File: config.mk
export PLATFORM = ihp-sg13g2
export DESIGN_NAME = timer0_peripheral
export DESIGN_NICKNAME = d
export VERILOG_FILES = /design/src/rtl/timer0_peripheral_pkg.sv /design/src/rtl/timer0_peripheral_prescaler.sv /design/src/rtl/timer0_peripheral.sv
export SDC_FILE = /design/constraint.sdc
export NUM_CORES = 1
export LEC_CHECK = 0
export BUFFER_PORTS_ARGS = -buffer_cell sg13g2_buf_2
export CORE_MARGIN = 30
export CORE_UTILIZATION = 40
export CTS_BUF_LIST = sg13g2_buf_16
export DETAILED_ROUTE_END_ITERATION = 8
export SYNTH_ARGS = -nofsm -noshare
export SYNTH_HDL_FRONTEND = slang
export SYNTH_HIERARCHICAL = 1
export SYNTH_SLANG_ARGS = --single-unit
File: constraint.sdc
create_clock -name clk -period 4.02 [get_ports clk]
set_clock_uncertainty 0.05 [all_clocks]
set_input_delay 1.206 -clock clk [delete_from_list [all_inputs] [get_ports clk]]
set_output_delay 1.206 -clock clk [all_outputs]
set_load 0.02 [all_outputs]
File: src/rtl/timer0_peripheral_pkg.sv
// ---------------------------------------------------------------------------
// timer0_peripheral_pkg
//   Shared memory map and OPTION_REG layout for the TMR0 peripheral, plus
//   the address decode and prescaler ratio helpers.
//   Register addresses are 9-bit regfile addresses. Only bits [7:0] take
//   part in the decode, so each register appears in both banks.
// ---------------------------------------------------------------------------
package timer0_peripheral_pkg;

  localparam logic [8:0] ADDR_TMR0       = 9'h001;
  localparam logic [8:0] ADDR_OPTION_REG = 9'h081;

  // OPTION_REG bit positions
  localparam int OPTION_T0CS  = 5;
  localparam int OPTION_T0SE  = 4;
  localparam int OPTION_PSA   = 3;
  localparam int OPTION_PS_HI = 2;
  localparam int OPTION_PS_LO = 0;

  localparam logic [7:0] OPTION_RESET = 8'hFF;

  typedef enum logic [1:0] {
    REG_NONE   = 2'd0,
    REG_TMR0   = 2'd1,
    REG_OPTION = 2'd2
  } reg_sel_e;

  // Bit 8 (bank select) is deliberately not an input: both banks alias.
  function automatic reg_sel_e decode_addr(input logic [7:0] addr_lo);
    reg_sel_e sel;
    sel = REG_NONE;
    if (addr_lo == ADDR_TMR0[7:0])            sel = REG_TMR0;
    else if (addr_lo == ADDR_OPTION_REG[7:0]) sel = REG_OPTION;
    return sel;
  endfunction

  // Terminal count for ratio 1:2^(ps+1), i.e. 2^(ps+1)-1.
  function automatic logic [7:0] ps_mask(input logic [2:0] ps);
    return 8'hFF >> (3'd7 - ps);
  endfunction

endpackage

File: src/rtl/timer0_peripheral_prescaler.sv
// ---------------------------------------------------------------------------
// timer0_peripheral_prescaler
//   8-bit prescaler counter advanced by a one-clk source tick. Emits a
//   one-clk output tick on every 2^(PS+1)-th source tick.
// Ports
//   clk      in  core clock
//   rst      in  asynchronous active-low reset
//   i_clear  in  synchronous clear, wins over i_tick
//   i_tick   in  one-clk source tick
//   i_ps     in  ratio select (1:2 .. 1:256)
//   o_tick   out one-clk divided tick, coincident with the terminal source tick
// ---------------------------------------------------------------------------
module timer0_peripheral_prescaler
  import timer0_peripheral_pkg::*;
(
  input  logic       clk,
  input  logic       rst,
  input  logic       i_clear,
  input  logic       i_tick,
  input  logic [2:0] i_ps,
  output logic       o_tick
);

  logic [7:0] r_count;
  logic       w_hit;

  // ">=" rather than "==" so that lowering PS below the current count
  // (PS changes never clear the counter) terminates at once instead of
  // running the counter round through 255.
  assign w_hit  = (r_count >= ps_mask(i_ps));
  assign o_tick = i_tick & w_hit;

  always_ff @(posedge clk or negedge rst) begin
    if (!rst) begin
      r_count <= 8'h00;
    end else if (i_clear) begin
      r_count <= 8'h00;
    end else if (i_tick) begin
      r_count <= w_hit ? 8'h00 : r_count + 8'h01;
    end
  end

endmodule

File: src/rtl/timer0_peripheral.sv
// ---------------------------------------------------------------------------
// timer0_peripheral
//   TMR0 / OPTION_REG peripheral on the core's external peripheral bus.
//   Counts instruction cycles (or T0CKI edges) through an optional
//   prescaler and pulses t0if_set when TMR0 rolls over 0xFF -> 0x00.
//
// Build option
//   TIMER0_EXT_CLK_EN  defined: T0CS/T0SE select a synchronised T0CKI edge
//                      as the count source. Undefined: the source is always
//                      the instruction tick, t0cki is ignored, and
//                      OPTION_REG[5:4] are plain storage.
//
// Ports
//   clk                          in   core clock, rising-edge
//   rst                          in   asynchronous active-low reset
//   extern_peripherals_addr      in   9-bit regfile address
//   extern_peripherals_data_in   in   write data
//   extern_peripherals_wr_en     in   write strobe
//   extern_peripherals_data_out  out  combinational read data, 0 if unmapped
//   t0cki                        in   asynchronous external clock pin
//   t0if_set                     out  one-clk pulse after TMR0 overflow
//   wdt_tick                     out  one-clk prescaler pulse when PSA=1
//
// Bus protocol: there is no valid/ready handshake. A write happens on the
// rising edge where wr_en is high, using addr/data_in from that same cycle;
// the bus never stalls. Reads are purely combinational on addr.
// ---------------------------------------------------------------------------
module timer0_peripheral #(
  parameter int CLKS_PER_INSTR = 4,
  parameter int SYNC_STAGES    = 2,
  parameter int WR_INHIBIT     = 2
) (
  input  logic       clk,
  input  logic       rst,
  input  logic [8:0] extern_peripherals_addr,
  input  logic [7:0] extern_peripherals_data_in,
  input  logic       extern_peripherals_wr_en,
  output logic [7:0] extern_peripherals_data_out,
  input  logic       t0cki,
  output logic       t0if_set,
  output logic       wdt_tick
);

  import timer0_peripheral_pkg::*;

  localparam int PHASE_W = $clog2(CLKS_PER_INSTR);
  localparam int INH_W   = (WR_INHIBIT < 1) ? 1 : $clog2(WR_INHIBIT + 1);

  logic [PHASE_W-1:0] r_phase;
  logic [7:0]         r_tmr0;
  logic [7:0]         r_option;
  logic [INH_W-1:0]   r_inhibit;
  logic               r_t0if;

  reg_sel_e w_sel;
  logic     w_inst_tick;
  logic     w_wr_tmr0;
  logic     w_wr_option;
  logic     w_src_tick;
  logic     w_pre_tick;
  logic     w_psa;
  logic     w_tmr0_inc;
  logic     w_inc_ok;
  logic     w_unused_bits;

  // ---- instruction-cycle phase ----
  assign w_inst_tick = (r_phase == PHASE_W'(CLKS_PER_INSTR - 1));

  always_ff @(posedge clk or negedge rst) begin
    if (!rst) begin
      r_phase <= '0;
    end else if (w_inst_tick) begin
      r_phase <= '0;
    end else begin
      r_phase <= r_phase + PHASE_W'(1);
    end
  end

  // ---- address decode ----
  assign w_sel       = decode_addr(extern_peripherals_addr[7:0]);
  assign w_wr_tmr0   = extern_peripherals_wr_en && (w_sel == REG_TMR0);
  assign w_wr_option = extern_peripherals_wr_en && (w_sel == REG_OPTION);
  assign w_psa       = r_option[OPTION_PSA];

  // ---- count source ----
`ifdef TIMER0_EXT_CLK_EN
  logic [SYNC_STAGES-1:0] r_sync;
  logic                   r_sync_prev;
  logic                   w_ext_tick;

  always_ff @(posedge clk or negedge rst) begin
    if (!rst) begin
      r_sync      <= '0;
      r_sync_prev <= 1'b0;
    end else begin
      r_sync      <= {r_sync[SYNC_STAGES-2:0], t0cki};
      r_sync_prev <= r_sync[SYNC_STAGES-1];
    end
  end

  // T0SE=1 counts falling edges, T0SE=0 rising edges.
  assign w_ext_tick = r_option[OPTION_T0SE]
                    ? (~r_sync[SYNC_STAGES-1] &  r_sync_prev)
                    : ( r_sync[SYNC_STAGES-1] & ~r_sync_prev);
  assign w_src_tick = r_option[OPTION_T0CS] ? w_ext_tick : w_inst_tick;
  assign w_unused_bits = extern_peripherals_addr[8];
`else
  assign w_src_tick    = w_inst_tick;
  assign w_unused_bits = extern_peripherals_addr[8] ^ t0cki;
`endif

  // ---- prescaler: feeds TMR0 when PSA=0, the watchdog when PSA=1 ----
  timer0_peripheral_prescaler u_prescaler (
    .clk     (clk),
    .rst     (rst),
    .i_clear (w_wr_tmr0 & ~w_psa),
    .i_tick  (w_src_tick),
    .i_ps    (r_option[OPTION_PS_HI:OPTION_PS_LO]),
    .o_tick  (w_pre_tick)
  );

  assign w_tmr0_inc = w_psa ? w_src_tick : w_pre_tick;
  assign wdt_tick   = w_psa & w_pre_tick;

  // A write in the same cycle as an increment wins outright.
  assign w_inc_ok = w_tmr0_inc && (r_inhibit == '0) && !w_wr_tmr0;

  // ---- registers ----
  always_ff @(posedge clk or negedge rst) begin
    if (!rst) begin
      r_tmr0    <= 8'h00;
      r_option  <= OPTION_RESET;
      r_inhibit <= '0;
      r_t0if    <= 1'b0;
    end else begin
      r_t0if <= w_inc_ok && (r_tmr0 == 8'hFF);

      if (w_wr_tmr0) begin
        r_tmr0 <= extern_peripherals_data_in;
      end else if (w_inc_ok) begin
        r_tmr0 <= r_tmr0 + 8'h01;
      end

      if (w_wr_option) begin
        r_option <= extern_peripherals_data_in;
      end

      // Inhibit counts instruction cycles, not source ticks.
      if (w_wr_tmr0) begin
        r_inhibit <= INH_W'(WR_INHIBIT);
      end else if (w_inst_tick && (r_inhibit != '0)) begin
        r_inhibit <= r_inhibit - INH_W'(1);
      end
    end
  end

  assign t0if_set = r_t0if;

  // ---- read mux ----
  always_comb begin
    extern_peripherals_data_out = 8'h00;
    case (w_sel)
      REG_TMR0:   extern_peripherals_data_out = r_tmr0;
      REG_OPTION: extern_peripherals_data_out = r_option;
      default:    extern_peripherals_data_out = 8'h00;
    endcase
  end

endmodule

==> results of run 1 <==
final cells by class:
type | instances | area, um^2 | area share [%]
flip-flops and latches | 29 | 1420 | 36.7
inverters | 15 | 81.6 | 2.11
clock buffers | 9 | 408 | 10.5
repair buffers | 42 | 356 | 9.18
clock inverters | 3 | 16.3 | 0.422
multi-input cells | 166 | 1590 | 41.0
kinds of logic after synthesis:
logic type | share of synthesized area [%]
and+or+nand+nor | 29.8
AOI/OAI and AO/OA | 14.5
DFF | 43.1
buffers and inverters | 8.75
xor gates and xnor gates | 3.96
routing by layer:
metal	vias up	GRT usage, %
Metal4	2	0
Metal1	861	-
Metal2	697	9.62
Metal3	26	6.61
Metal5	-	0
sequential cells by signal (all words and copies together), names as in the netlist:
signal and count:
t0if_set 1, r_option 8, r_tmr0 8, r_inhibit 2, r_phase 2, u_prescaler/r_count 8
worst max path at each step:
stage	from	endpoint	slack, ns
2_1_floorplan	extern_peripherals_addr[2]	extern_peripherals_data_out[0]	0.98
3_3_place_gp	extern_peripherals_addr[2]	extern_peripherals_data_out[7]	0.56
3_5_place_dp	extern_peripherals_addr[2]	extern_peripherals_data_out[5]	0.53
4_1_cts	extern_peripherals_addr[2]	extern_peripherals_data_out[5]	0.52
5_1_grt	extern_peripherals_addr[2]	extern_peripherals_data_out[5]	0.42
6_report	extern_peripherals_addr[2]	extern_peripherals_data_out[5]	0.57
cells in the final DEF, fill, tap and decap left out, types with 6 or more instances in the layout:
master,count
a21o_1,8
o21ai_1,32
nand2_1,45
nand3_1,6
buf_1,14
xor2_1,7
dfrbpq_1,29
and2_1,6
nor2_1,10
nand4_1,12
inv_1,18
buf_2,28
buf_16,9
critical path, cell delays in order:
cell and delay (ns):
buf_2 0.06, nor4_2 0.15, nand4_1 0.34, buf_1 0.19, o21ai_1 0.11, buf_2 0.13
where the power goes:
part | internal [W] | switching, W
sequential | 0.000484 | 0.0000526
clock | 0.000326 | 0.000111
combinational | 0.0000956 | 0.000101
through the flow:
| step | utilization (%) | hold WS [ns] | cells | instance area [um^2] |
|---|---|---|---|---|
| after global routing | 49.4 | 0.243 | 264 | 3870 |
| after global placement | 43.9 | 0.224 | 252 | 3450 |
| after CTS | 49.4 | 0.233 | 264 | 3870 |
| after detailed placement | 43.9 | 0.227 | 252 | 3450 |
| after floorplan | - | 0.209 | 220 | 3300 |
| final | 49.4 | 0.232 | 264 | 3870 |
==> impl_metrics.csv, run 1 <==
group,metric,value,unit
grt,antenna_found_initial,0,
timing,finalCritPeriodShare,85.8,%
floorplanning,rows,23,
clocking,holdBufCountCts,0,
worst_setup_path,critPathCaptureType,"primary output",
clocking,root_buffer,"buf_16",
placement,place_ws,0.526,ns
placement,place_congestion,0.537,
timing,drv_fanout,0,
grt,grt_max_degree,9,
synthesis,syn_inst,220,
layout,diodes,0,
min_path,min_from,"r_option[6]",
worst_setup_path,arrival,2.19,ns
floorplanning,die_height,151,um
synthesis,synth_top_cell_area_share,43.1,%
pwr,p_leak,270,nW
clocking,clkSinkCount,29,
worst_setup_path,start_kind,"input port",
synthesis,ys_seq_area_share,43.1,%
synthesis,synth_cell_type_count,31,
min_path,hold-path-endpoint,"r_option[6]",
synthesis,ys_seq_elements,29,
floorplanning,dieWidth,151,um
worst_setup_path,reg2reg_depth,10,
clocking,clk_pin_slew_worst_paths,0.02,ns
timing,worst_slack,0.570,ns
clocking,clock_path_buffers,2,
timing,drv_slew,0,
clocking,clock_latency,0.16,ns
worst_setup_path,r2r-end,"r_tmr0[5]",
job,max_cap_viol_count,0,
drt,drcViolationCount,0,
grt,grt_overflow,0,
timing,min_period,3.45,ns
synthesis,ys_top_cells_by_area,"dfrbpq_1 (43%), nand2_1 (9.9%), o21ai_1 (8.8%)",
clocking,post_cts.repair.setup_buffers,0,
timing,fin_setup_tns,0,ns
min_path,hold_path_depth,2,
worst_setup_path,worstSetupPathType,"input port to primary output",
drt,wl_metal2,3120,um
layout,area_growth,17.4,%
clocking,cts_tree,"done",
pwr,power_density,302,nW/um^2
worst_setup_path,regToRegStartpoint,"u_prescaler/r_count[0]",
drt,antenna_left,0,
drt,dr.pass1.iters,4,
synthesis,yosys.cell_count.top_type,"nand2_1",
floorplanning,core-area,7850,um^2
floorplanning,start_util,42.0,%
timing,slew_headroom,85.6,%
layout,num-fill-cells,472,
clocking,cts_resized,0,
worst_setup_path,worstPathMaxFanout,5,
drt,num_vias,1586,
grt,grt_pass1_wl,9860,um
floorplanning,dieArea,22700,um^2
clocking,htree_levels,3,
timing,hold_viol,0,
timing,rsz0062_at_grt,"false",
drt,wl_metal3,2800,um
timing,tightest_slew,0.362,ns
timing,fmax,290,MHz
synthesis,syn_area,3300,um^2
drt,drt-initial-drc-count,56,
synthesis,ys.flop_type,"dfrbpq_1",
grt,grt_util_all_layers,3.98,%
clocking,numCtsBuffers,9,
synthesis,yosysWarnings,4,
synthesis,synth.avg_cell_area,15.0,um^2
drt,viasPerCell,6.01,
drt,wl_metal4,121,um
pwr,finalPower,0.00117,W
synthesis,synthesis.nets,241,
placement,dp_hpwl,4720,um
layout,drive_above_1_share,16.3,%
synthesis,yosys.area.top_type,"dfrbpq_1",
worst_setup_path,reg2reg_slack,2.16,ns
run_status,status,"finished, final reports clean",
floorplanning,nWellTaps,0,
layout,nets,284,
drt,wl,6050,um
drt,post_drt_wl_per_cell,22.9,um
pwr,max-vdd-ir-drop,0.00260,V
drt,dr.max_layer_used,"Metal5",
synthesis,synth_common_cells,"nand2_1 (45), o21ai_1 (32), dfrbpq_1 (29)",
worst_setup_path,cp_data_required_time,2.76,ns
placement,io_buffers,28,
timing,finalSetupViolations,0,
floorplanning,ioPinCount,31,
grt,grt_pass1_vias,1605,
min_path,min_path_type,"flip-flop to flip-flop",
Note: power is estimated with default switching activity, not from simulation.
==> inputs of run 2 (changes only) <==
--- a/config.mk
+++ b/config.mk
@@ -7,9 +7,10 @@
 export LEC_CHECK = 0
 export BUFFER_PORTS_ARGS = -buffer_cell sg13g2_buf_2
 export CORE_MARGIN = 30
-export CORE_UTILIZATION = 40
+export CORE_UTILIZATION = 52
 export CTS_BUF_LIST = sg13g2_buf_16
 export DETAILED_ROUTE_END_ITERATION = 8
+export PLACE_DENSITY = 0.75
 export SYNTH_ARGS = -nofsm -noshare
 export SYNTH_HDL_FRONTEND = slang
 export SYNTH_HIERARCHICAL = 1
==> impl_metrics.csv, run 2 (synthesis results as in run 1) <==
group,metric,value,unit
timing,min_period,3.39,ns
drt,post_drt_wl_per_cell,22.2,um
floorplanning,core-area,6290,um^2
clocking,clock_path_buffers,2,
pwr,max-vdd-ir-drop,0.00259,V
pwr,intPower,0.000906,W
clocking,root_buffer,"buf_16",
timing,drv_slew,0,
timing,drv_fanout,0,
job,max_cap_viol_count,0,
placement,place_congestion,0.544,
timing,timing.hold.ws,0.226,ns
worst_setup_path,reg2reg_depth,11,
layout,num-fill-cells,325,
pwr,finalPower,0.00117,W
drt,drcViolationCount,0,
min_path,hold_path_depth,1,
worst_setup_path,start_kind,"input port",
worst_setup_path,critPathCaptureType,"primary output",
worst_setup_path,worstSetupPathType,"input port to primary output",
drt,viasPerCell,5.93,
drt,wl,5860,um
grt,grt_overflow,0,
floorplanning,ioPinCount,31,
timing,fmax,295,MHz
pwr,combinationalPowerShare,17.1,%
pwr,power_density,302,nW/um^2
pwr,p_clk_share,37.0,%
timing,finalCritPeriodShare,84.3,%
timing,hold_viol,0,
floorplanning,start_util,52.5,%
run_status,status,"finished, final reports clean",
placement,dp_hpwl,4700,um
min_path,hold-path-endpoint,"r_phase[1]",
layout,diodes,0,
drt,num_vias,1566,
min_path,min_path_type,"flip-flop to flip-flop",
clocking,clk_pin_slew_worst_paths,0.02,ns
worst_setup_path,reg2reg_slack,2.02,ns
timing,tightest_slew,0.352,ns
placement,io_buffers,28,
layout,final_cell_mix,"nand2_1 (45), o21ai_1 (32), dfrbpq_1 (29)",
grt,grt_max_degree,9,
layout,nets,284,
clocking,clock_latency,0.16,ns
min_path,min_from,"r_phase[1]",
floorplanning,die_height,140,um
layout,area_growth,17.4,%
drt,drt-initial-drc-count,56,
pwr,p_leak,178,nW
layout,largestRegisters,"r_option (8), r_tmr0 (8), u_prescaler/r_count (8)",
layout,final_common_cell,"nand2_1",
pwr,p_seq_share,45.9,%
timing,finalSetupViolations,0,
clocking,numCtsBuffers,9,
worst_setup_path,regToRegStartpoint,"u_prescaler/r_count[1]",
grt,antenna_found_initial,0,
drt,antenna_left,0,
clocking,htree_levels,3,
clocking,post_cts.repair.setup_buffers,0,
grt,grt_pass1_vias,1600,
floorplanning,dieArea,19500,um^2
floorplanning,dieWidth,140,um
timing,slew_headroom,86.0,%
pwr,power.share.switching,22.5,%
worst_setup_path,r2r-end,"r_tmr0[5]",
drt,dr.pass1.iters,4,
clocking,cts_resized,0,
clocking,clkSinkCount,29,
grt,grt_util_all_layers,4.32,%
timing,fin_setup_tns,0,ns
floorplanning,nWellTaps,0,
worst_setup_path,cp_data_required_time,2.76,ns
worst_setup_path,worstPathMaxFanout,6,
pwr,switching_power,0.000263,W
grt,grt_pass1_wl,9490,um
layout,postLayoutCoreUtil,61.6,%
clocking,cts_tree,"done",
timing,rsz0062_at_grt,"false",
layout,drive_above_1_share,16.3,%
worst_setup_path,arrival,2.13,ns
floorplanning,rows,21,
clocking,holdBufCountCts,0,
## run 2: worst max-delay path by stage
stage	startpoint	endpoint	slack, ns	depth (start not counted)
6_report	extern_peripherals_addr[2]	extern_peripherals_data_out[6]	0.63	6
5_1_grt	extern_peripherals_addr[2]	extern_peripherals_data_out[6]	0.50	6
2_1_floorplan	extern_peripherals_addr[2]	extern_peripherals_data_out[0]	0.98	4
4_1_cts	extern_peripherals_addr[2]	extern_peripherals_data_out[3]	0.62	6
3_5_place_dp	extern_peripherals_addr[2]	extern_peripherals_data_out[3]	0.60	6
3_3_place_gp	extern_peripherals_addr[2]	extern_peripherals_data_out[3]	0.62	6
## run 2: per-stage QoR
step                      area, um^2  setup WS (ns)  instances
after detailed placement        3450          0.602        252
after global placement          3450          0.623        252
after floorplan                 3300          0.983        220
final                           3870          0.632        264
after global routing            3870          0.502        264
after CTS                       3870          0.621        264
## run 2: critical path, stage by stage
cell and delay (ns):
buf_2 0.06, nor4_2 0.15, nand4_1 0.28, buf_1 0.19, o21ai_1 0.11, buf_2 0.13
## run 2: power groups by stage
stage | Clock [W] | Sequential (W) | Combinational (W)
2_1_floorplan | 0 | 0.000522 | 0.000178
3_3_place_gp | 0 | 0.000537 | 0.000195
3_5_place_dp | 0 | 0.000540 | 0.000198
4_1_cts | 0.000437 | 0.000537 | 0.000201
5_1_grt | 0.000446 | 0.000546 | 0.000223
6_report | 0.000432 | 0.000537 | 0.000199
## run 2: layout make-up
cell class	instances	area [um^2]	share of cell area, %
clock buffers	9	408	10.5
flip-flops and latches	29	1420	36.7
repair buffers	42	356	9.18
clock inverters	3	16.3	0.422
multi-input cells	166	1590	41.0
inverters	15	81.6	2.11
## run 2: metal layers
| layer | vias to the layer above | routed length, um | track usage, % |
|---|---|---|---|
| Metal5 | - | 0 | 0 |
| Metal2 | 695 | 3250 | 11.0 |
| Metal3 | 14 | 2540 | 6.79 |
| Metal1 | 857 | - | - |
| Metal4 | 0 | 78 | 0 |
==> inputs of run 3 (changes only) <==
==> constraint.sdc (replaced) <==
create_clock -name clk -period 3.3 [get_ports clk]
set_clock_uncertainty 0.05 [all_clocks]
set_input_delay 0.99 -clock clk [delete_from_list [all_inputs] [get_ports clk]]
set_output_delay 0.99 -clock clk [all_outputs]
set_load 0.02 [all_outputs]
==> impl_metrics.csv, run 3 (synthesis results as in run 1) <==
group,metric,value,unit
layout,largestRegisters,"r_option (8), r_tmr0 (8), u_prescaler/r_count (8)",
timing,finalSetupViolations,0,
pwr,p_seq_share,45.9,%
timing,rsz0062_at_grt,"false",
worst_setup_path,crit_top_cell,"buf_2",
worst_setup_path,worstSetupPathType,"input port to primary output",
floorplanning,die_height,140,um
job,max_cap_viol_count,0,
clocking,root_buffer,"buf_16",
clocking,clock_path_buffers,2,
clocking,htree_levels,3,
floorplanning,rows,21,
worst_setup_path,crit_chain,"buf_2 > nor4_2 > nand4_1 > buf_1 > o21ai_1 > buf_2",
timing,finalCritPeriodShare,90.9,%
timing,min_period,3.00,ns
clocking,clk_pin_slew_worst_paths,0.02,ns
grt,grt_pass1_vias,1553,
pwr,power_density,369,nW/um^2
grt,antenna_found_initial,0,
drt,wl,6070,um
drt,dr.pass1.iters,4,
floorplanning,ioPinCount,31,
grt,grt_overflow,0,
worst_setup_path,path_buf_inv,3,
placement,place_congestion,0.535,
placement,dp_hpwl,4690,um
pwr,combinationalPowerShare,17.1,%
clocking,cts_tree,"done",
timing,drv_slew,0,
timing,tightest_slew,0.336,ns
pwr,max-vdd-ir-drop,0.00437,V
placement,place_ws,0.300,ns
worst_setup_path,cp_data_required_time,2.26,ns
timing,worst_slack,0.301,ns
drt,antenna_left,0,
drt,viasPerCell,6.06,
timing,fin_setup_tns,0,ns
placement,io_buffers,28,
clocking,clock_latency,0.16,ns
clocking,clkSinkCount,29,
pwr,intPower,0.00110,W
worst_setup_path,max_stage_delay,0.27,ns
floorplanning,dieArea,19500,um^2
pwr,p_clk_share,37.0,%
pwr,switching_power,0.000327,W
clocking,cts_resized,0,
drt,num_vias,1599,
layout,multiInputGateArea,1590,um^2
layout,register_area,1420,um^2
worst_setup_path,arrival,1.96,ns
pwr,finalPower,0.00143,W
layout,diodes,0,
timing,hold_viol,0,
drt,drt-initial-drc-count,93,
timing,drv_fanout,0,
pwr,power.share.switching,22.8,%
worst_setup_path,cp_top_family,"simple AND/OR/NAND/NOR gates",
worst_setup_path,critPathCaptureType,"primary output",
floorplanning,nWellTaps,0,
min_path,min_path_type,"flip-flop to flip-flop",
floorplanning,dieWidth,140,um
clocking,holdBufCountCts,0,
worst_setup_path,start_kind,"input port",
worst_setup_path,worstPathMaxFanout,6,
floorplanning,core-area,6290,um^2
drt,post_drt_wl_per_cell,23.0,um
grt,grt_max_degree,9,
floorplanning,start_util,52.5,%
layout,final_cell_mix,"nand2_1 (45), o21ai_1 (32), dfrbpq_1 (29)",
timing,slew_headroom,86.6,%
clocking,numCtsBuffers,9,
grt,grt_pass1_wl,9510,um
clocking,post_cts.repair.setup_buffers,0,
layout,area_growth,17.4,%
drt,drcViolationCount,0,
grt,grt_util_all_layers,4.38,%
layout,final_common_cell,"nand2_1",
timing,fmax,333,MHz
layout,drive_above_1_share,16.3,%
pwr,p_leak,178,nW
layout,num-fill-cells,327,
layout,nets,284,
worst_setup_path,worst_path_max_delay_cell,"nand4_1",
run_status,status,"finished, final reports clean",
==> run 3: cell counts in the layout (fill, tap and decap cells not counted) <==
Identical to the previous run, type by type.
==> run 3: path summary, 6_finish.rpt <==
path / cells past startpoint / slack (ns) / to / startpoint
worst max-delay path: 6 / 0.30 / extern_peripherals_data_out[3] / extern_peripherals_addr[2]
worst min-delay path: 2 / 0.23 / r_option[7] / r_option[7]
worst max register to register: 11 / 1.21 / r_tmr0[5] / u_prescaler/r_count[1]
worst min register to register: 2 / 0.23 / r_option[7] / r_option[7]
max in group asynchronous: 3 / 1.78 / r_option[5] / rst
min in group asynchronous: 1 / 1.03 / r_inhibit[1] / rst
==> run 3: power groups by stage <==
stage	combinational, W	clock, W	sequential, W
3_3_place_gp	0.000237	0	0.000655
5_1_grt	0.000276	0.000549	0.000664
4_1_cts	0.000244	0.000533	0.000655
2_1_floorplan	0.000217	0	0.000636
6_report	0.000245	0.000529	0.000656
3_5_place_dp	0.000241	0	0.000657
==> run 3: area by class of cell <==
cell class | instances | area share [%]
Timing Repair Buffer | 42 | 9.18
Clock inverter | 3 | 0.422
Sequential cell | 29 | 36.7
Inverter | 15 | 2.11
Clock buffer | 9 | 10.5
Multi-Input combinational cell | 166 | 41.0
==> run 3: worst min-delay path, stage by stage, from the launching register on <==
cell and delay (ns):
dfrbpq_1 0.17, nand2_1 0.04, o21ai_1 0.04
==> run 3: metal layers <==
| layer | wire [um] | vias up | track usage [%] |
|---|---|---|---|
| Metal1 | - | 861 | - |
| Metal4 | 76 | 0 | 0 |
| Metal3 | 2650 | 16 | 6.59 |
| Metal2 | 3340 | 722 | 11.5 |
| Metal5 | 0 | - | 0 |
==> run 3: per-stage QoR <==
stage	instance area (um^2)	std cells	hold slack, ns	utilization [%]
after floorplan	3300	220	0.209	-
after global placement	3450	252	0.222	54.8
after detailed placement	3450	252	0.228	54.8
after CTS	3870	264	0.230	61.6
after global routing	3870	264	0.236	61.6
final	3870	264	0.231	61.6
